This run uses the IHP SG13G2 PDK with a modified .lib file. The gates' delay, capacitance and power values were changed, so the results differ from those of the original IHP SG13G2. The other PDK files (.lef, .gds, wire RC) are unchanged.

$ cat config.mk
export PLATFORM = ihp-sg13g2
export DESIGN_NAME = ime_sad_buf_ctrl_flat
export DESIGN_NICKNAME = d
export VERILOG_FILES = /design/src/rtl/ime_sad_buf_ctrl_pkg.sv /design/src/rtl/ime_sad_buf_ctrl_if.sv /design/src/rtl/ime_sad_buf_ctrl.sv /design/src/flat_wrapper.sv
export SDC_FILE = /design/constraint.sdc
export NUM_CORES = 1
export LEC_CHECK = 0
export BUFFER_PORTS_ARGS = -buffer_cell sg13g2_buf_2
export CAP_MARGIN = 20
export CORE_AREA = 18 18 81 84
export CTS_BUF_LIST = sg13g2_buf_4 sg13g2_buf_8
export DETAILED_ROUTE_END_ITERATION = 8
export DIE_AREA = 0 0 99 102
export GPL_TIMING_DRIVEN = 0
export LIB_FILES = /design/modified/sg13g2_stdcell_typ_1p20V_25C.lib
export PLACE_DENSITY = 0.68
export SLEW_MARGIN = 20
export SYNTH_ARGS = -nofsm -noshare
export SYNTH_HDL_FRONTEND = slang
export SYNTH_SLANG_ARGS = --single-unit
$ cat constraint.sdc
create_clock -name clk -period 2.6 [get_ports clk]
set_input_delay 0 -clock clk [delete_from_list [all_inputs] [get_ports clk]]
set_output_delay 0 -clock clk [all_outputs]
set_load 0.005 [all_outputs]
$ cat src/rtl/ime_sad_buf_ctrl_pkg.sv
// Shared IME constants for the SAD buffer controller: buffer geometry and
// the legacy state encoding.
package ime_sad_buf_ctrl_pkg;

  localparam int unsigned IME_DEPTH   = 32;
  localparam int unsigned IME_NUM_BLK = 3;
  localparam int unsigned IME_ADDR_W  = 5;
  localparam int unsigned IME_BLK_W   = 2;

  typedef logic [1:0] ime_state_t;

  localparam ime_state_t ST_IDLE = 2'd0;
  localparam ime_state_t ST_FILL = 2'd1;
  localparam ime_state_t ST_FULL = 2'd2;

endpackage

$ cat src/rtl/ime_sad_buf_ctrl_if.sv
// Control bundle between the SAD datapath/consumer and the buffer controller.
interface ime_sad_buf_ctrl_if;
  import ime_sad_buf_ctrl_pkg::*;

  logic                     start_i;
  logic                     sad_vld_i;
  logic                     rd_req_i;
  logic [IME_ADDR_W-1:0]    rd_addr_i;
  logic                     release_i;
  logic [IME_ADDR_W-1:0]    addr_o;
  logic                     wren_o;
  logic [IME_BLK_W-1:0]     block_o;
  logic                     rd_gnt_o;
  logic                     rd_vld_o;
  logic [IME_NUM_BLK-1:0]   filled_o;
  logic                     done_o;
  logic                     err_o;

  modport master (
    output start_i, sad_vld_i, rd_req_i, rd_addr_i, release_i,
    input  addr_o, wren_o, block_o, rd_gnt_o, rd_vld_o, filled_o, done_o, err_o
  );

  modport slave (
    input  start_i, sad_vld_i, rd_req_i, rd_addr_i, release_i,
    output addr_o, wren_o, block_o, rd_gnt_o, rd_vld_o, filled_o, done_o, err_o
  );

endinterface

$ cat src/rtl/ime_sad_buf_ctrl.sv
// SAD buffer controller: sequences SAD rows into NUM_BLK buffers of DEPTH
// entries, arbitrates consumer reads (writes win) and flags stray SAD rows.
module ime_sad_buf_ctrl
  import ime_sad_buf_ctrl_pkg::*;
#(
  parameter int unsigned DEPTH   = IME_DEPTH,
  parameter int unsigned NUM_BLK = IME_NUM_BLK
) (
  input  logic                  clk,
  input  logic                  rst,
  ime_sad_buf_ctrl_if.slave     bus
);

  ime_state_t               state;
  logic [IME_ADDR_W-1:0]    wr_cnt;
  logic [IME_BLK_W-1:0]     blk_cnt;
  logic [IME_NUM_BLK-1:0]   filled_q;
  logic [IME_ADDR_W-1:0]    addr_q;
  logic                     rd_vld_q;
  logic                     err_q;

  logic                     wren;
  logic                     rd_gnt;
  logic                     wrap;
  logic                     last_wr;
  logic [IME_ADDR_W-1:0]    addr;

  // Write/read arbitration and the address mux; addr holds when idle.
  always_comb begin
    wren    = bus.sad_vld_i & (state == ST_FILL);
    rd_gnt  = bus.rd_req_i & ~wren & (state != ST_IDLE);
    wrap    = wren & (wr_cnt == IME_ADDR_W'(DEPTH - 1));
    last_wr = wrap & (blk_cnt == IME_BLK_W'(NUM_BLK - 1));
    addr    = addr_q;
    if (wren) begin
      addr = wr_cnt;
    end else if (rd_gnt) begin
      addr = bus.rd_addr_i;
    end
  end

  // FSM and write/block counters; start_i overrides everything but rst.
  always_ff @(posedge clk) begin
    if (rst) begin
      state    <= ST_IDLE;
      wr_cnt   <= '0;
      blk_cnt  <= '0;
      filled_q <= '0;
    end else if (bus.start_i) begin
      state    <= ST_FILL;
      wr_cnt   <= '0;
      blk_cnt  <= '0;
      filled_q <= '0;
    end else begin
      if (wren) begin
        wr_cnt <= wrap ? '0 : wr_cnt + 1'b1;
        if (wrap) begin
          // block counter parks at 0 after the last buffer so it never leaves range
          blk_cnt <= last_wr ? '0 : blk_cnt + 1'b1;
          for (int unsigned k = 0; k < NUM_BLK; k++) begin
            if (blk_cnt == IME_BLK_W'(k)) filled_q[k] <= 1'b1;
          end
        end
      end
      case (state)
        ST_FILL: if (last_wr) state <= ST_FULL;
        ST_FULL: if (bus.release_i) state <= ST_IDLE;
        default: state <= state;
      endcase
    end
  end

  // Held address, one-cycle read latency and the sticky error flag.
  always_ff @(posedge clk) begin
    if (rst) begin
      addr_q   <= '0;
      rd_vld_q <= 1'b0;
      err_q    <= 1'b0;
    end else begin
      addr_q   <= addr;
      rd_vld_q <= rd_gnt;
      if (bus.sad_vld_i && state != ST_FILL) err_q <= 1'b1;
    end
  end

  assign bus.addr_o   = addr;
  assign bus.wren_o   = wren;
  assign bus.block_o  = blk_cnt;
  assign bus.rd_gnt_o = rd_gnt;
  assign bus.rd_vld_o = rd_vld_q;
  assign bus.filled_o = filled_q;
  assign bus.done_o   = (state == ST_FULL);
  assign bus.err_o    = err_q;

endmodule
$ cat src/flat_wrapper.sv
// flat-port wrapper written by rule: the top's interface ports become plain ports
module ime_sad_buf_ctrl_flat import ime_sad_buf_ctrl_pkg::*;
#(
  parameter int unsigned DEPTH   = IME_DEPTH,
  parameter int unsigned NUM_BLK = IME_NUM_BLK
)
  (clk, rst, bus_start_i, bus_sad_vld_i, bus_rd_req_i, bus_rd_addr_i, bus_release_i, bus_addr_o, bus_wren_o, bus_block_o, bus_rd_gnt_o, bus_rd_vld_o, bus_filled_o, bus_done_o, bus_err_o);
  ime_sad_buf_ctrl_if bus_i ();
  input  logic clk;
  input  logic rst;
  input wire logic [$bits(bus_i.start_i)-1:0] bus_start_i;
  input wire logic [$bits(bus_i.sad_vld_i)-1:0] bus_sad_vld_i;
  input wire logic [$bits(bus_i.rd_req_i)-1:0] bus_rd_req_i;
  input wire logic [$bits(bus_i.rd_addr_i)-1:0] bus_rd_addr_i;
  input wire logic [$bits(bus_i.release_i)-1:0] bus_release_i;
  output wire logic [$bits(bus_i.addr_o)-1:0] bus_addr_o;
  output wire logic [$bits(bus_i.wren_o)-1:0] bus_wren_o;
  output wire logic [$bits(bus_i.block_o)-1:0] bus_block_o;
  output wire logic [$bits(bus_i.rd_gnt_o)-1:0] bus_rd_gnt_o;
  output wire logic [$bits(bus_i.rd_vld_o)-1:0] bus_rd_vld_o;
  output wire logic [$bits(bus_i.filled_o)-1:0] bus_filled_o;
  output wire logic [$bits(bus_i.done_o)-1:0] bus_done_o;
  output wire logic [$bits(bus_i.err_o)-1:0] bus_err_o;
  assign bus_i.start_i = bus_start_i;
  assign bus_i.sad_vld_i = bus_sad_vld_i;
  assign bus_i.rd_req_i = bus_rd_req_i;
  assign bus_i.rd_addr_i = bus_rd_addr_i;
  assign bus_i.release_i = bus_release_i;
  assign bus_addr_o = bus_i.addr_o;
  assign bus_wren_o = bus_i.wren_o;
  assign bus_block_o = bus_i.block_o;
  assign bus_rd_gnt_o = bus_i.rd_gnt_o;
  assign bus_rd_vld_o = bus_i.rd_vld_o;
  assign bus_filled_o = bus_i.filled_o;
  assign bus_done_o = bus_i.done_o;
  assign bus_err_o = bus_i.err_o;
  ime_sad_buf_ctrl #(.DEPTH(DEPTH), .NUM_BLK(NUM_BLK)) u_core (.clk(clk), .rst(rst), .bus(bus_i));
endmodule
$ cat ihp-sg13g2_excerpts/config.mk
# From ihp-sg13g2/config.mk (excerpt)
# A value set with ?= is a default, which the design's own settings replace.
export DONT_USE_CELLS += \
sg13g2_lgcp_1 \
sg13g2_sighold \
sg13g2_slgcp_1 \
sg13g2_dfrbp_2
export CORE_MARGIN ?= 17.5
export PLACE_DENSITY ?= 0.65
export MIN_ROUTING_LAYER    ?= Metal2
export MAX_ROUTING_LAYER    ?= Metal5
$ cat ihp-sg13g2_excerpts/tech.lef
# From ihp-sg13g2/lef/sg13g2_tech.lef (excerpt)
LAYER Metal2
  TYPE ROUTING ;
  DIRECTION VERTICAL ;
  PITCH 0.48 ;
  WIDTH 0.20 ;
END Metal2
LAYER Metal3
  TYPE ROUTING ;
  DIRECTION HORIZONTAL ;
  PITCH 0.42 ;
  WIDTH 0.20 ;
END Metal3
LAYER Metal4
  TYPE ROUTING ;
  DIRECTION VERTICAL ;
  PITCH 0.48 ;
  WIDTH 0.20 ;
END Metal4
LAYER Metal5
  TYPE ROUTING ;
  DIRECTION HORIZONTAL ;
  PITCH 0.42 ;
  WIDTH 0.20 ;
END Metal5
# From ihp-sg13g2/lef/sg13g2_stdcell.lef (excerpt)
SITE CoreSite
  CLASS CORE ;
  SIZE 0.48 BY 3.78 ;
END CoreSite
$ cat ihp-sg13g2_excerpts/setRC.tcl
# From ihp-sg13g2/setRC.tcl (excerpt)
# Resistance in kohm and capacitance in pF, per um of wire. Final timing uses extracted values instead.
set_layer_rc -layer Metal2 -resistance 2.53519E-03 -capacitance 1.69121E-04
set_layer_rc -layer Metal3 -resistance 1.54329E-03 -capacitance 1.82832E-04
set_layer_rc -layer Metal4 -resistance 6.31424E-04 -capacitance 1.66454E-04
set_layer_rc -layer Metal5 -resistance 6.84051E-04 -capacitance 8.57431E-05
set_wire_rc -signal -resistance 2.07259E-03 -capacitance 1.73072E-04
set_wire_rc -clock -resistance 2.48603E-03 -capacitance 1.44812E-04
$ cat ihp-sg13g2_excerpts/modified/cells.lib
/* modified .lib: these are not the original PDK's values */
/* Excerpt of the modified library that the flow read. It holds, for a selection of cell families,
   the type with the most instances after synthesis of run 1. Some cells of the worst setup path
   after layout of run 1 are included. Delay tables are given for some arcs of that path, cut to the
   rows and columns near its slews and loads. The other tables are samples, cut to their first index
   points. Everything else is left out. */
/* /design/modified/sg13g2_stdcell_typ_1p20V_25C.lib (modified) */
library (sg13g2_stdcell_typ_1p20V_25C) {
  delay_model : table_lookup;
  capacitive_load_unit (1,pf);
  leakage_power_unit : "1pW";
  time_unit : "1ns";
  voltage_unit : "1V";
  nom_voltage : 1.2;
  power_lut_template (POWER_7x7ds1) {
    variable_1 : input_transition_time;
    variable_2 : total_output_net_capacitance;
  }
  lu_table_template (TIMING_DELAY_7x7ds1) {
    variable_1 : input_net_transition;
    variable_2 : total_output_net_capacitance;
  }
  power_lut_template (passive_POWER_7x1ds1) {
    variable_1 : input_transition_time;
  }
  cell (sg13g2_a21oi_1) {
    area : 9.072;
    cell_leakage_power : 106.464;
    pin (Y) {
      direction : "output";
      function : "!((A1*A2)+B1)";
      max_capacitance : 0.3;
      timing () {
        related_pin : "A1";
        timing_sense : negative_unate;
        timing_type : combinational;
        cell_rise (TIMING_DELAY_7x7ds1) {
          index_1 ("0.0186, 0.0966");
          index_2 ("0.001, 0.0234");
          values ( \
            "0.0666125, 0.253758", \
            "0.10316, 0.29985" \
          );
        }
      }
    }
    pin (A1) {
      direction : "input";
      capacitance : 0.00334545;
    }
    pin (A2) {
      direction : "input";
      capacitance : 0.00338493;
    }
    pin (B1) {
      direction : "input";
      capacitance : 0.0031949;
    }
  }
  cell (sg13g2_buf_1) {
    area : 7.2576;
    cell_leakage_power : 143.412;
    pin (X) {
      direction : "output";
      function : "A";
      max_capacitance : 0.3;
      timing () {
        related_pin : "A";
        timing_sense : positive_unate;
        timing_type : combinational;
        cell_fall (TIMING_DELAY_7x7ds1) {
          index_1 ("0.0186, 0.0966, 0.174");
          index_2 ("0.001, 0.0234, 0.039, 0.0648");
          values ( \
            "0.0469015, 0.096023, 0.127069, 0.17815", \
            "0.0760784, 0.126501, 0.157606, 0.208727", \
            "0.0938247, 0.145483, 0.176685, 0.227942" \
          );
        }
      }
    }
    pin (A) {
      direction : "input";
      capacitance : 0.00305558;
    }
  }
  cell (sg13g2_dfrbpq_1) {
    area : 48.9888;
    cell_leakage_power : 796.405;
    pin (Q) {
      direction : "output";
      function : "IQ";
      max_capacitance : 0.3;
      timing () {
        related_pin : "CLK";
        timing_sense : non_unate;
        timing_type : rising_edge;
        cell_rise (TIMING_DELAY_7x7ds1) {
          index_1 ("0.0186, 0.0966");
          index_2 ("0.001, 0.0234, 0.039");
          values ( \
            "0.128176, 0.181676, 0.217195", \
            "0.158984, 0.212956, 0.24857" \
          );
        }
      }
    }
    pin (CLK) {
      direction : "input";
      capacitance : 0.00401604;
      internal_power () {
        rise_power (passive_POWER_7x1ds1) {
          index_1 ("0.0186, 0.0966, 0.174");
          values ( \
            "0.0058548, 0.00565007, 0.00566406" \
          );
        }
      }
    }
    pin (D) {
      direction : "input";
      capacitance : 0.00205845;
    }
    pin (RESET_B) {
      direction : "input";
      capacitance : 0.00737566;
    }
    ff (IQ,IQN) {
      clear : "RESET_B'";
      clocked_on : "CLK";
      next_state : "D";
    }
  }
  cell (sg13g2_inv_1) {
    area : 5.4432;
    cell_leakage_power : 88.8345;
    pin (Y) {
      direction : "output";
      function : "!(A)";
      max_capacitance : 0.3;
      timing () {
        related_pin : "A";
        timing_sense : negative_unate;
        timing_type : combinational;
        cell_rise (TIMING_DELAY_7x7ds1) {
          index_1 ("0.0186, 0.0966, 0.174");
          index_2 ("0.001, 0.0234, 0.039");
          values ( \
            "0.0224155, 0.0925376, 0.139669", \
            "0.0434184, 0.138843, 0.187853", \
            "0.0539106, 0.175523, 0.230248" \
          );
        }
      }
    }
    pin (A) {
      direction : "input";
      capacitance : 0.00361299;
    }
  }
  cell (sg13g2_mux2_1) {
    area : 18.144;
    cell_leakage_power : 416.313;
    pin (X) {
      direction : "output";
      function : "(!S*A0)+(S*A1)";
      max_capacitance : 0.3;
      timing () {
        related_pin : "A0";
        timing_sense : positive_unate;
        timing_type : combinational;
        cell_rise (TIMING_DELAY_7x7ds1) {
          index_1 ("0.0186, 0.0966");
          index_2 ("0.001, 0.0234");
          values ( \
            "0.0699862, 0.132546", \
            "0.101446, 0.1643" \
          );
        }
      }
      internal_power () {
        related_pin : "S";
        rise_power (POWER_7x7ds1) {
          index_1 ("0.0186, 0.0966");
          index_2 ("0.001, 0.0234, 0.039");
          values ( \
            "0.00481069, 0.00501241, 0.00502698", \
            "0.00476228, 0.00495377, 0.00498472" \
          );
        }
      }
    }
    pin (A0) {
      direction : "input";
      capacitance : 0.00372594;
    }
    pin (A1) {
      direction : "input";
      capacitance : 0.00386538;
    }
    pin (S) {
      direction : "input";
      capacitance : 0.00676742;
    }
  }
  cell (sg13g2_nand3b_1) {
    area : 12.7008;
    cell_leakage_power : 166.81;
    pin (Y) {
      direction : "output";
      function : "!(!A_N*B*C)";
      max_capacitance : 0.3;
      timing () {
        related_pin : "C";
        timing_sense : negative_unate;
        timing_type : combinational;
        cell_fall (TIMING_DELAY_7x7ds1) {
          index_1 ("0.0966, 0.174");
          index_2 ("0.001, 0.0234");
          values ( \
            "0.103118, 0.274611", \
            "0.123335, 0.306164" \
          );
        }
      }
    }
    pin (A_N) {
      direction : "input";
      capacitance : 0.00255594;
    }
    pin (B) {
      direction : "input";
      capacitance : 0.00341905;
    }
    pin (C) {
      direction : "input";
      capacitance : 0.00343832;
    }
  }
  cell (sg13g2_nor2_1) {
    area : 7.2576;
    cell_leakage_power : 112.776;
    pin (Y) {
      direction : "output";
      function : "!(A+B)";
      max_capacitance : 0.3;
      internal_power () {
        related_pin : "B";
        rise_power (POWER_7x7ds1) {
          index_1 ("0.0186, 0.0966, 0.174");
          index_2 ("0.001, 0.0234");
          values ( \
            "0.00173909, 0.00206437", \
            "0.00167415, 0.00186717", \
            "0.00179412, 0.00184995" \
          );
        }
      }
    }
    pin (A) {
      direction : "input";
      capacitance : 0.00422655;
    }
    pin (B) {
      direction : "input";
      capacitance : 0.00405749;
    }
  }
  cell (sg13g2_nor4_1) {
    area : 10.8864;
    pin (Y) {
      direction : "output";
      function : "!(A+B+C+D)";
      max_capacitance : 0.3;
      timing () {
        related_pin : "A";
        timing_sense : negative_unate;
        timing_type : combinational;
        cell_rise (TIMING_DELAY_7x7ds1) {
          index_1 ("0.0186, 0.0966");
          index_2 ("0.001, 0.0234");
          values ( \
            "0.0984895, 0.325212", \
            "0.119987, 0.347372" \
          );
        }
      }
    }
    pin (A) {
      direction : "input";
      capacitance : 0.00415158;
    }
    pin (B) {
      direction : "input";
      capacitance : 0.00417417;
    }
    pin (C) {
      direction : "input";
      capacitance : 0.00413154;
    }
    pin (D) {
      direction : "input";
      capacitance : 0.0039373;
    }
  }
  cell (sg13g2_o21ai_1) {
    area : 9.072;
    cell_leakage_power : 111.443;
    pin (Y) {
      direction : "output";
      function : "!((A1+A2)*B1)";
      max_capacitance : 0.3;
      timing () {
        related_pin : "A1";
        timing_sense : negative_unate;
        timing_type : combinational;
        cell_rise (TIMING_DELAY_7x7ds1) {
          index_1 ("0.0186, 0.0966, 0.174");
          index_2 ("0.001, 0.0234, 0.039");
          values ( \
            "0.0848887, 0.284006, 0.42035", \
            "0.121092, 0.325161, 0.461863", \
            "0.144633, 0.360382, 0.497585" \
          );
        }
      }
    }
    pin (A1) {
      direction : "input";
      capacitance : 0.00357384;
    }
    pin (A2) {
      direction : "input";
      capacitance : 0.00354104;
    }
    pin (B1) {
      direction : "input";
      capacitance : 0.00340221;
    }
  }
  cell (sg13g2_or2_1) {
    area : 9.072;
    cell_leakage_power : 101.108;
    pin (X) {
      direction : "output";
      function : "(A+B)";
      max_capacitance : 0.3;
      timing () {
        related_pin : "A";
        timing_sense : positive_unate;
        timing_type : combinational;
        cell_rise (TIMING_DELAY_7x7ds1) {
          index_1 ("0.0186, 0.0966, 0.174");
          index_2 ("0.001, 0.0234, 0.039");
          values ( \
            "0.0518574, 0.112554, 0.152512", \
            "0.086048, 0.147226, 0.187233", \
            "0.108097, 0.170075, 0.210044" \
          );
        }
      }
    }
    pin (A) {
      direction : "input";
      capacitance : 0.0025675;
    }
    pin (B) {
      direction : "input";
      capacitance : 0.002389;
    }
  }
  cell (sg13g2_tiehi) {
    area : 7.2576;
    cell_leakage_power : 49.9368;
    pin (L_HI) {
      direction : "output";
      function : "1";
    }
  }
  cell (sg13g2_xnor2_1) {
    area : 14.5152;
    cell_leakage_power : 333.052;
    pin (Y) {
      direction : "output";
      function : "!(A^B)";
      max_capacitance : 0.3;
      timing () {
        related_pin : "A";
        timing_sense : non_unate;
        timing_type : combinational;
        cell_rise (TIMING_DELAY_7x7ds1) {
          index_1 ("0.0186, 0.0966");
          index_2 ("0.001, 0.0234");
          values ( \
            "0.0799623, 0.27403", \
            "0.120449, 0.321317" \
          );
        }
      }
    }
    pin (A) {
      direction : "input";
      capacitance : 0.00573423;
    }
    pin (B) {
      direction : "input";
      capacitance : 0.00519008;
    }
  }
}
# results with the modified .lib
=== Cells and area after synthesis of run 1, for the excerpt's cell types ===
{| class="wikitable"
|+ Cells by type
! cell type !! number !! area (um^2)
|-
| nor2_1 || 23 || 166.9
|-
| dfrbpq_1 || 19 || 930.8
|-
| inv_1 || 13 || 70.8
|-
| mux2_1 || 6 || 108.9
|-
| a21oi_1 || 6 || 54.4
|-
| xnor2_1 || 5 || 72.6
|-
| buf_1 || 3 || 21.8
|-
| nand3b_1 || 2 || 25.4
|-
| o21ai_1 || 2 || 18.1
|-
| or2_1 || 2 || 18.1
|-
| nor4_1 || 1 || 10.9
|-
| tiehi || 1 || 7.3
|-
| other types (8) || 24 || 226.8
|-
| all cells || 107 || 1,732.8
|}

=== Worst setup path after layout of run 1, arc by arc ===
Loads are pin plus wire capacitance. Wire resistance can move a delay away from a plain table lookup.

* Path kind: register to register
* Clock arrival at the launching flip-flop: 0.1698 ns

{| class="wikitable"
|+ Arc by arc
! cell type !! arc !! edges !! input wire delay (ns) !! input transition (ns) !! fanout !! load capacitance (pF) !! cell delay (ns)
|-
| dfrbpq_1 || CLK -> Q || rise -> rise || 0.0000 || 0.0380 || 6 || 0.0319 || 0.2084
|-
| nand3b_1 || C -> Y || rise -> fall || 0.0004 || 0.1105 || 1 || 0.0062 || 0.1471
|-
| buf_2 || A -> X || fall -> fall || 0.0000 || 0.0974 || 3 || 0.0220 || 0.1122
|-
| buf_1 || A -> X || fall -> fall || 0.0002 || 0.0419 || 8 || 0.0420 || 0.1416
|-
| buf_1 || A -> X || fall -> fall || 0.0003 || 0.1198 || 3 || 0.0155 || 0.1142
|-
| nor4_1 || A -> Y || fall -> rise || 0.0001 || 0.0517 || 1 || 0.0049 || 0.1469
|-
| nor3_1 || B -> Y || rise -> fall || 0.0000 || 0.1371 || 1 || 0.0041 || 0.0635
|-
| dlygate4sd3_1 || A -> X || fall -> fall || 0.0001 || 0.0399 || 1 || 0.0045 || 0.3408
|}

* Arrival: 1.4459 ns
* Required time: 2.6764 ns
* Slack: 1.2305 ns

# results with the modified .lib
==> reports/results.tsv, run 1 <==
stage	metric	value	unit
worst_setup_path	Critical Path End Type	register	
power_and_ir_drop	Logic pwr share	0.117	
sta	final hold viol count	0	
power_and_ir_drop	sequential fraction of design power	0.540	
power_and_ir_drop	switching power	0.000114	W
logic_synthesis	top cells by count, synth	nor2_1, dfrbpq_1, inv_1	
layout	share of layout cells above drive strength 1	0.198	
layout	antenna cells	0	
grt	vias in the first global route	831	
sta	period utilization	0.527	
sta	RSZ-0062 raised after global routing	no	
placed_design	DP Cell Count	154	
clocking	CTS buffer count	5	
worst_setup_path	critical path data arrival time	1.45	ns
layout	Non-Filler Instances	162	
hold_path	HP Class	primary input to register	
sta	hold slack	0.0367	ns
grt	Overall Global Routing Usage	0.0484	
worst_setup_path	Setup crit start kind	register	
detailed_routing	Post-Route WL	3120	um
detailed_routing	DRC	0	
sta	max_slew headroom	0.879	
clocking	CTS tree	built	
power_and_ir_drop	leakage	117	nW
detailed_routing	post-route ant nets	0	
sta	Max Fclk	0.730	GHz
outcome	status	complete, no violations	
worst_setup_path	CP Buf/Inv Count	4	
logic_synthesis	post-synth top area cell	dfrbpq_1	
worst_setup_path	crit-path leading delay family	buffers and inverters	
placed_design	HPWL Detailed	2400	um
clocking	clock-pin slew on the worst setup and hold paths	0.04	ns
clocking	H-tree depth	2	
detailed_routing	Vias	789	
grt	global-route wire length before repair	5090	um
logic_synthesis	most common cell in the netlist	nor2_1	
worst_setup_path	CP dominant cell by count	buf_1	
sta	Worst Skew	0.00338	ns
die	Core Footprint	4010	sq um
die	Well Taps	0	
worst_setup_path	Critical Path RT	2.68	ns
clocking	post_cts resized	0	
die	Initial Util	0.432	
die	Die ar.	10100	sq um
power_and_ir_drop	switch share	0.285	
worst_setup_path	critical path fanouts, max	8	
power_and_ir_drop	P_int	0.000287	W
clocking	CTS sink cnt	19	
grt	grt ovf	0	
logic_synthesis	Synth warnings	1	
detailed_routing	Via density	4.87	
sta	max-fanout violation count	0	
detailed_routing	DR iter-0 viols	32	
logic_synthesis	Area contributors post-synth	dfrbpq_1, nor2_1, mux2_1, nor2b_1, nor3_1	
grt	largest net degree at the start of global routing	9	
die	Top Ports	26	
detailed_routing	TritonRoute pass-1 iters	4	
power_and_ir_drop	Clock power frac	0.343	
die	Die Span Y	102	um
logic_synthesis	synth unique cells	20	
layout	area added between synthesis and finish	28.7	%
sta	min Tclk post-route	1.37	ns
layout	Final Net Count	174	
grt	initial antenna violation count	0	
die	die width	99	um
worst_setup_path	worst setup path class	register to register	
logic_synthesis	Synth top area share	0.537	
placed_design	Placer Congestion	0.451	
placed_design	I/O Buffers	25	
worst_setup_path	Worst path max stage delay	0.34	ns
logic_synthesis	Seq cells post-synth	19	
worst_setup_path	CP max stage cell	dlygate4sd3_1	
worst_setup_path	reg2reg setup slack	1.23	ns
flow_run	max-cap violation count	0	
logic_synthesis	Post-synth top flop	dfrbpq_1	
sta	Final setup viols	0	
logic_synthesis	sequential-to-total area share from yosys stat	0.537	
sta	Worst Max-Slew Pin Slew	0.303	ns
clocking	root buffer cell	buf_4	
detailed_routing	Wirelength per Cell	19.2	um
worst_setup_path	CP Cell Sequence	nand3b_1 -> buf_2 -> buf_1 -> buf_1 -> nor4_1 -> nor3_1 -> dlygate4sd3_1	
clocking	clock buffer depth	2	
power_and_ir_drop	Pwr Density	180	nW/um^2
logic_synthesis	synthesized area	1730	sq um
power_and_ir_drop	Max IR drop VDD	1.44	mV
clocking	Clk Latency, worst-skew pair	0.17	ns
sta	setup_tns	0	ns
die	# rows	17	
logic_synthesis	cells after synthesis	107	
logic_synthesis	Avg Cell Area, Syn	16.2	sq um
sta	max-slew violations	0	
worst min-delay path, stage by stage:
cell     delay [ns]
buf_2          0.06
or2_1          0.08
a21oi_1        0.05
worst paths after layout:
| check | from | end | cells after the start |
|---|---|---|---|
| setup / recovery | u_core.state[0]$_SDFFE_PP0P_ | u_core.state[0]$_SDFFE_PP0P_ | 7 |
| hold / removal | bus_start_i | u_core.bus.block_o[1]$_SDFFE_PP0P_ | 3 |
| setup reg to reg | u_core.state[0]$_SDFFE_PP0P_ | u_core.state[0]$_SDFFE_PP0P_ | 7 |
| hold reg to reg | u_core.bus.filled_o[0]$_SDFFE_PP0P_ | u_core.bus.filled_o[0]$_SDFFE_PP0P_ | 2 |
stage by stage:
step | utilization | instance area [sq um] | setup WS [ns] | power (W)
6_report | 0.556 | 2230 | 1.23 | 0.000402
5_1_grt | 0.556 | 2230 | 1.10 | 0.000427
4_1_cts | 0.556 | 2230 | 1.24 | 0.000408
3_5_place_dp | 0.529 | 2120 | 1.34 | 0.000265
3_3_place_gp | 0.521 | 2090 | 1.51 | 0.000262
2_1_floorplan | - | 1860 | 1.65 | 0.000245
metal layers:
| metal | vias up | wire [um] | part of all wire | global-route usage |
|---|---|---|---|---|
| Metal1 | 443 | - | - | - |
| Metal2 | 328 | 1880 | 0.60 | 0.134 |
| Metal3 | 15 | 1130 | 0.36 | 0.0665 |
| Metal4 | 3 | 78 | 0.025 | 0 |
| Metal5 | - | 28 | 0.0090 | 0 |
placed cells by master (no fill, tap or decap):
master	instances
xnor2_1	5
inv_1	14
nand2b_1	2
nor4_1	1
a21oi_1	6
nand3_1	1
buf_4	5
nor3_1	8
dlygate4sd3_1	2
nand3b_1	2
o21ai_1	2
nand2_1	2
tiehi	19
nor2b_1	8
buf_2	26
mux2_1	6
or2_1	2
or4_1	1
buf_1	7
dfrbpq_1	19
nor3_2	1
nor2_1	23
power groups by stage:
| stage | registers (W) | logic, W | clock network, W |
|---|---|---|---|
| floorplan | 0.000219 | 0.0000261 | 0 |
| global placement | 0.000219 | 0.0000426 | 0 |
| detailed placement | 0.000220 | 0.0000451 | 0 |
| CTS | 0.000217 | 0.0000472 | 0.000144 |
| global route | 0.000217 | 0.0000534 | 0.000156 |
| finish | 0.000217 | 0.0000468 | 0.000138 |
cell type report:
class                   instances  area (sq um)
inverters                      13          70.8
tie cells                      19           138
repair buffers                 31           288
multi-input cells              70           693
fillers                       233          1780
clock buffers                   5          72.6
plain buffers                   4          30.8
flip-flops and latches         19           931
clock inverters                 1          5.44
cells by family (layout without fill, tap and decap cells):
logic type / count (synthesis) / in the layout / share of synthesized area
muxes: 6 / 6 / 0.0628
other: 1 / 19 / 0.00419
DFF: 19 / 19 / 0.537
buffers and inverters: 17 / 54 / 0.0586
and+or+nand+nor: 51 / 51 / 0.253
xor gates and xnor gates: 5 / 5 / 0.0419
AOI/OAI and AO/OA: 8 / 8 / 0.0419
sequential cells by signal, summed over array words and instances (netlist names):
| signal | flops |
|---|---|
| u_core.bus.err_o | 1 |
| u_core.bus.rd_vld_o | 1 |
| u_core.wr_cnt | 5 |
| u_core.bus.block_o | 2 |
| u_core.bus.filled_o | 3 |
| u_core.state | 2 |
| u_core.addr_q | 5 |
timing repair:
item,in CTS,in global routing
hold buffers,2,0
endpoints found under the hold margin,1,0
setup buffers,0,0
Note: power is estimated with default switching activity, not from simulation.
==> run 2, diff against run 1 <==
--- a/config.mk
+++ b/config.mk
@@ -5,6 +5,7 @@
 export SDC_FILE = /design/constraint.sdc
 export NUM_CORES = 1
 export LEC_CHECK = 0
+export ABC_AREA = 1
 export BUFFER_PORTS_ARGS = -buffer_cell sg13g2_buf_2
 export CAP_MARGIN = 20
 export CORE_AREA = 18 18 81 84
@@ -13,7 +14,7 @@
 export DIE_AREA = 0 0 99 102
 export GPL_TIMING_DRIVEN = 0
 export LIB_FILES = /design/modified/sg13g2_stdcell_typ_1p20V_25C.lib
-export PLACE_DENSITY = 0.68
+export PLACE_DENSITY = 0.71
 export SLEW_MARGIN = 20
 export SYNTH_ARGS = -nofsm -noshare
 export SYNTH_HDL_FRONTEND = slang
==> constraint.sdc (replaced) <==
create_clock -name clk -period 1.1 [get_ports clk]
set_input_delay 0 -clock clk [delete_from_list [all_inputs] [get_ports clk]]
set_output_delay 0 -clock clk [all_outputs]
set_load 0.005 [all_outputs]
# results with the modified .lib
==> reports/results.tsv, run 2 <==
stage	metric	value	unit
outcome	status	complete, no violations	
worst_setup_path	Critical Path RT	1.10	ns
sta	period utilization	0.923	
logic_synthesis	top cells by count, synth	nor2_1, nor3_1, dfrbpq_1	
power_and_ir_drop	Max IR drop VDD	3.91	mV
clocking	root buffer cell	buf_4	
die	# rows	17	
sta	final worst slack	0.0845	ns
clocking	CTS tree	built	
hold_path	HP Class	primary input to register	
logic_synthesis	synthesized area	1750	sq um
logic_synthesis	Synth warnings	1	
placed_design	I/O Buffers	25	
detailed_routing	post-route ant nets	0	
power_and_ir_drop	Pwr Density	407	nW/um^2
die	Top Ports	26	
layout	share of layout cells above drive strength 1	0.253	
sta	final hold viol count	0	
logic_synthesis	most common cell in the netlist	nor2_1	
detailed_routing	DRC	0	
worst_setup_path	Setup crit start kind	register	
logic_synthesis	sequential-to-total area share from yosys stat	0.532	
grt	Overall Global Routing Usage	0.0470	
die	die width	99	um
detailed_routing	Post-Route WL	3250	um
placed_design	DP Cell Count	168	
flow_run	max-cap violation count	0	
layout	area added between synthesis and finish	32.4	%
detailed_routing	Wirelength per Cell	17.8	um
sta	Worst Max-Slew Pin Slew	0.210	ns
clocking	Clk Latency, worst-skew pair	0.17	ns
sta	Max Fclk	0.985	GHz
logic_synthesis	Seq cells post-synth	19	
sta	hold slack	0.00668	ns
logic_synthesis	Avg Cell Area, Syn	14.2	sq um
hold_path	worst hold path startpoint	rst	
grt	grt ovf	0	
grt	global-route wire length before repair	5050	um
placed_design	DP Worst Slack	0.0263	ns
logic_synthesis	Synth top area share	0.532	
logic_synthesis	cells after synthesis	123	
worst_setup_path	worst setup path class	register to output port	
grt	largest net degree at the start of global routing	9	
worst_setup_path	Critical Path Start	u_core.state[0]$_SDFFE_PP0P_	
layout	most frequent cells in the layout	nor2_1, buf_2, nor3_1	
layout	Fillers	238	
sta	Final setup viols	0	
clocking	CTS buffer count	5	
sta	max-slew violations	0	
clocking	CTS sink cnt	19	
clocking	H-tree depth	2	
placed_design	Placer Congestion	0.454	
sta	setup_tns	0	ns
die	Die ar.	10100	sq um
placed_design	HPWL Detailed	2520	um
worst_setup_path	reg2reg setup slack	0.16	ns
layout	antenna cells	0	
worst_setup_path	Critical Path End Type	output port	
sta	max_slew headroom	0.916	
sta	max-fanout violation count	0	
sta	Worst Skew	0.00427	ns
die	Die Span Y	102	um
layout	Non-Filler Instances	182	
worst_setup_path	R2R Path Start	u_core.state[1]$_SDFFE_PP0P_	
detailed_routing	Via density	4.87	
die	Core Footprint	4010	sq um
clocking	clock-pin slew on the worst setup and hold paths	0.04	ns
detailed_routing	TritonRoute pass-1 iters	4	
sta	min Tclk post-route	1.02	ns
logic_synthesis	synth unique cells	16	
power_and_ir_drop	leakage	112	nW
grt	initial antenna violation count	0	
logic_synthesis	Post-synth top flop	dfrbpq_1	
die	Well Taps	0	
grt	vias in the first global route	867	
logic_synthesis	post-synth top area cell	dfrbpq_1	
layout	Final Net Count	194	
worst_setup_path	critical path fanouts, max	6	
clocking	clock buffer depth	2	
logic_synthesis	Area contributors post-synth	dfrbpq_1, nor2_1, nor3_1, nor2b_1, inv_1	
clocking	Hold-fix buffers, CTS	0	
detailed_routing	Vias	886	
layout	most common cell after layout, fill and taps aside	nor2_1	
detailed_routing	DR iter-0 viols	47	
die	Initial Util	0.437	
worst_setup_path	critical path data arrival time	1.02	ns
[run 2: cell count changes in the layout (fill, tap and decap cells not counted), moves of 4 or more]
cell     change
nor2_2       +4
nor2_1       +6
mux2_1       -6
nand2_1      +4
a21oi_1      -5
xnor2_1      -5
nor3_1      +12
[run 2: worst max-delay path, stage by stage, from the launching register on]
cell      delay, ns
dfrbpq_2       0.17
inv_4          0.04
nor2_1         0.04
nor2_2         0.13
nor2_2         0.10
nor2_1         0.10
nor3_2         0.04
nor2b_1        0.08
inv_1          0.06
buf_2          0.07
[run 2: cells by family after synthesis]
logic type      count (synthesis)  share of synthesized area
simple gates                   82                      0.390
flops                          19                      0.532
buf+inv                        19                     0.0642
compound gates                  2                     0.0104
other cells                     1                    0.00415
[run 2: final timing paths]
kind | endpoint | depth (start not counted)
worst max-delay path | bus_addr_o[2] | 9
worst min-delay path | u_core.state[0]$_SDFFE_PP0P_ | 3
worst min register to register | u_core.wr_cnt[4]$_SDFFE_PP0P_ | 2
worst max register to register | u_core.bus.block_o[0]$_SDFFE_PP0P_ | 8
[run 2: timing repair]
action	4_1_cts	5_1_grt
pin swaps	0	2
setup buffers	0	8
cloned	0	0
resized for setup	3	6
setup endpoints to repair	5	11
hold endpoints to repair	0	0
[run 2: power breakdown]
| group | switching [W] | internal [W] | total [W] |
|---|---|---|---|
| registers | 0.00000566 | 0.000505 | 0.000511 |
| clock network | 0.000191 | 0.000130 | 0.000321 |
| logic | 0.0000737 | 0.0000374 | 0.000111 |
| total | 0.000270 | 0.000673 | 0.000943 |
[run 2: layer usage]
layer	track usage	vias to the layer above	routed length, um
Metal5	0	-	0
Metal2	0.120	378	1840
Metal1	-	496	-
Metal3	0.0728	12	1370
Metal4	0	0	39
[run 2: layout make-up]
type	count	area, sq um	share of cell area
clock inverter	1	5.44	0.00235
inverter	18	109	0.0469
buffer	1	7.26	0.00313
timing repair buffer	35	314	0.135
tie	19	138	0.0595
multi-input combinational	84	740	0.319
sequential	19	933	0.402
clock buffer	5	72.6	0.0313
[run 2: metrics by stage]
step / power, W / area [sq um] / utilization
6_report: 0.000943 / 2320 / 0.578
5_1_grt: 0.00100 / 2320 / 0.578
4_1_cts: 0.000950 / 2210 / 0.552
3_5_place_dp: 0.000616 / 2120 / 0.529
3_3_place_gp: 0.000611 / 2110 / 0.526
2_1_floorplan: 0.000574 / 1880 / -
==> run 3, diff against run 2 <==
--- a/config.mk
+++ b/config.mk
@@ -8,13 +8,15 @@
 export ABC_AREA = 1
 export BUFFER_PORTS_ARGS = -buffer_cell sg13g2_buf_2
 export CAP_MARGIN = 20
-export CORE_AREA = 18 18 81 84
+export CELL_PAD_IN_SITES_DETAIL_PLACEMENT = 1
+export CELL_PAD_IN_SITES_GLOBAL_PLACEMENT = 1
+export CORE_UTILIZATION = 37
 export CTS_BUF_LIST = sg13g2_buf_4 sg13g2_buf_8
 export DETAILED_ROUTE_END_ITERATION = 8
-export DIE_AREA = 0 0 99 102
 export GPL_TIMING_DRIVEN = 0
 export LIB_FILES = /design/modified/sg13g2_stdcell_typ_1p20V_25C.lib
-export PLACE_DENSITY = 0.71
+export PLACE_DENSITY = 0.76
+export REMOVE_ABC_BUFFERS = 1
 export SLEW_MARGIN = 20
 export SYNTH_ARGS = -nofsm -noshare
 export SYNTH_HDL_FRONTEND = slang
# results with the modified .lib
==> reports/results.tsv, run 3 (same netlist as run 2, synthesis figures left out) <==
stage	metric	value	unit
power_and_ir_drop	leakage	116	nW
die	# rows	17	
layout	most frequent cells in the layout	nor2_1, buf_2, nor3_1	
flow_run	max-cap violation count	0	
placed_design	HPWL Detailed	2790	um
layout	area added between synthesis and finish	32.6	%
die	die width	104	um
clocking	clock-pin slew on the worst setup and hold paths	0.04	ns
clocking	CTS tree	built	
sta	Max Fclk	0.987	GHz
clocking	root buffer cell	buf_4	
detailed_routing	DR iter-0 viols	36	
sta	final hold viol count	0	
sta	Worst Skew	0.00249	ns
grt	grt ovf	0	
worst_setup_path	worst setup path class	register to output port	
sta	setup_tns	0	ns
detailed_routing	TritonRoute pass-1 iters	4	
hold_path	HP Class	primary input to register	
layout	Sequential cell area	933	sq um
worst_setup_path	Critical Path End Type	output port	
die	Core Footprint	4380	sq um
power_and_ir_drop	sequential fraction of design power	0.538	
grt	gr busiest metal	Metal2	
placed_design	I/O Buffers	25	
grt	grt Metal3 use	0.0734	
grt	Overall Global Routing Usage	0.0486	
grt	GR Util Metal4	0	
sta	period utilization	0.921	
worst_setup_path	Critical Path RT	1.10	ns
die	Die Span Y	104	um
clocking	CTS sink cnt	19	
grt	largest net degree at the start of global routing	9	
detailed_routing	Wirelength per Cell	19.2	um
power_and_ir_drop	Max IR drop VDD	2.91	mV
outcome	status	complete, no violations	
detailed_routing	DRC	0	
worst_setup_path	Setup crit start kind	register	
power_and_ir_drop	switching power	0.000275	W
detailed_routing	Vias	906	
clocking	clock buffer depth	2	
layout	Fillers	329	
detailed_routing	Via density	4.92	
layout	antenna cells	0	
worst_setup_path	critical path data arrival time	1.01	ns
power_and_ir_drop	Total Power	0.000949	W
layout	most common cell after layout, fill and taps aside	nor2_1	
sta	Final setup viols	0	
power_and_ir_drop	P_int	0.000674	W
sta	max-fanout violation count	0	
detailed_routing	post-route ant nets	0	
grt	vias in the first global route	959	
power_and_ir_drop	Logic pwr share	0.119	
die	Die ar.	10800	sq um
placed_design	Placer Congestion	0.455	
clocking	Clk Latency, worst-skew pair	0.17	ns
sta	Worst Max-Slew Pin Slew	0.215	ns
die	Top Ports	26	
sta	max-slew violations	0	
detailed_routing	Post-Route WL	3530	um
power_and_ir_drop	Pwr Density	409	nW/um^2
clocking	CTS buffer count	5	
power_and_ir_drop	Clock power frac	0.343	
grt	initial antenna violation count	0	
power_and_ir_drop	switch share	0.290	
grt	Metal2 Usage GRT	0.128	
worst_setup_path	reg2reg setup slack	0.14	ns
layout	footprint of the multi-input gates	726	sq um
grt	global-route wire length before repair	5620	um
layout	Final Net Count	196	
sta	min Tclk post-route	1.01	ns
layout	share of layout cells above drive strength 1	0.239	
die	Well Taps	0	
die	Initial Util	0.400	
clocking	H-tree depth	2	
sta	max_slew headroom	0.914	
worst_setup_path	critical path fanouts, max	6	
-- run 3: layout make-up --
| cell class | count | share of cell area |
|---|---|---|
| inverters | 18 | 0.0469 |
| tie cells | 19 | 0.0594 |
| flip-flops and latches | 19 | 0.402 |
| repair buffers | 38 | 0.146 |
| multi-input cells | 84 | 0.313 |
| clock buffers | 5 | 0.0313 |
| clock inverters | 1 | 0.00234 |
-- run 3: per-stage QoR --
step / hold WS [ns] / cell area, sq um / setup WS (ns) / std cells / utilization
2_1_floorplan: 0.0475 / 1870 / 0.184 / 140 / -
3_3_place_gp: 0.187 / 2100 / 0.0666 / 165 / 0.480
5_1_grt: 0.00314 / 2320 / -0.0272 / 184 / 0.530
6_report: 0.0103 / 2320 / 0.0872 / 184 / 0.530
3_5_place_dp: 0.183 / 2120 / 0.0358 / 167 / 0.483
4_1_cts: 0.00319 / 2220 / 0.0322 / 174 / 0.507
-- run 3: timing repair --
action,CTS,global route
setup endpoints to repair,5,11
pin swaps,0,2
setup buffers,0,10
hold buffers,1,0
hold endpoints to repair,1,0
resized for setup,3,4
-- run 3: per-layer routing --
layer   wire, um  up-vias
Metal3      1410       14
Metal2      2040      391
Metal1         -      501
Metal4        77        0
Metal5         0        -
-- run 3: critical path, stage by stage (launching register included) --
cell and delay, ns:
dfrbpq_2 0.18, inv_4 0.04, nor2_1 0.07, nor2_2 0.08
buf_1 0.08, nor3_1 0.12, nor3_2 0.07, nor2b_1 0.09
inv_1 0.05, buf_2 0.07
-- run 3: power by group through the flow --
stage	Sequential, W	Combinational, W	Clock [W]
after floorplan	0.000515	0.0000577	0
after global placement	0.000516	0.0000954	0
after detailed placement	0.000516	0.000100	0
after CTS	0.000510	0.000104	0.000340
after global routing	0.000511	0.000127	0.000379
final	0.000511	0.000113	0.000325
-- run 3: path summary, 6_finish.rpt --
check / cells after the start / from / to
worst max-delay path: 9 / u_core.state[0]$_SDFFE_PP0P_ / bus_addr_o[2]
worst min-delay path: 3 / bus_release_i / u_core.state[1]$_SDFFE_PP0P_
worst max register to register: 7 / u_core.state[1]$_SDFFE_PP0P_ / u_core.wr_cnt[3]$_SDFFE_PP0P_
worst min register to register: 2 / u_core.bus.filled_o[2]$_SDFFE_PP0P_ / u_core.bus.filled_o[2]$_SDFFE_PP0P_
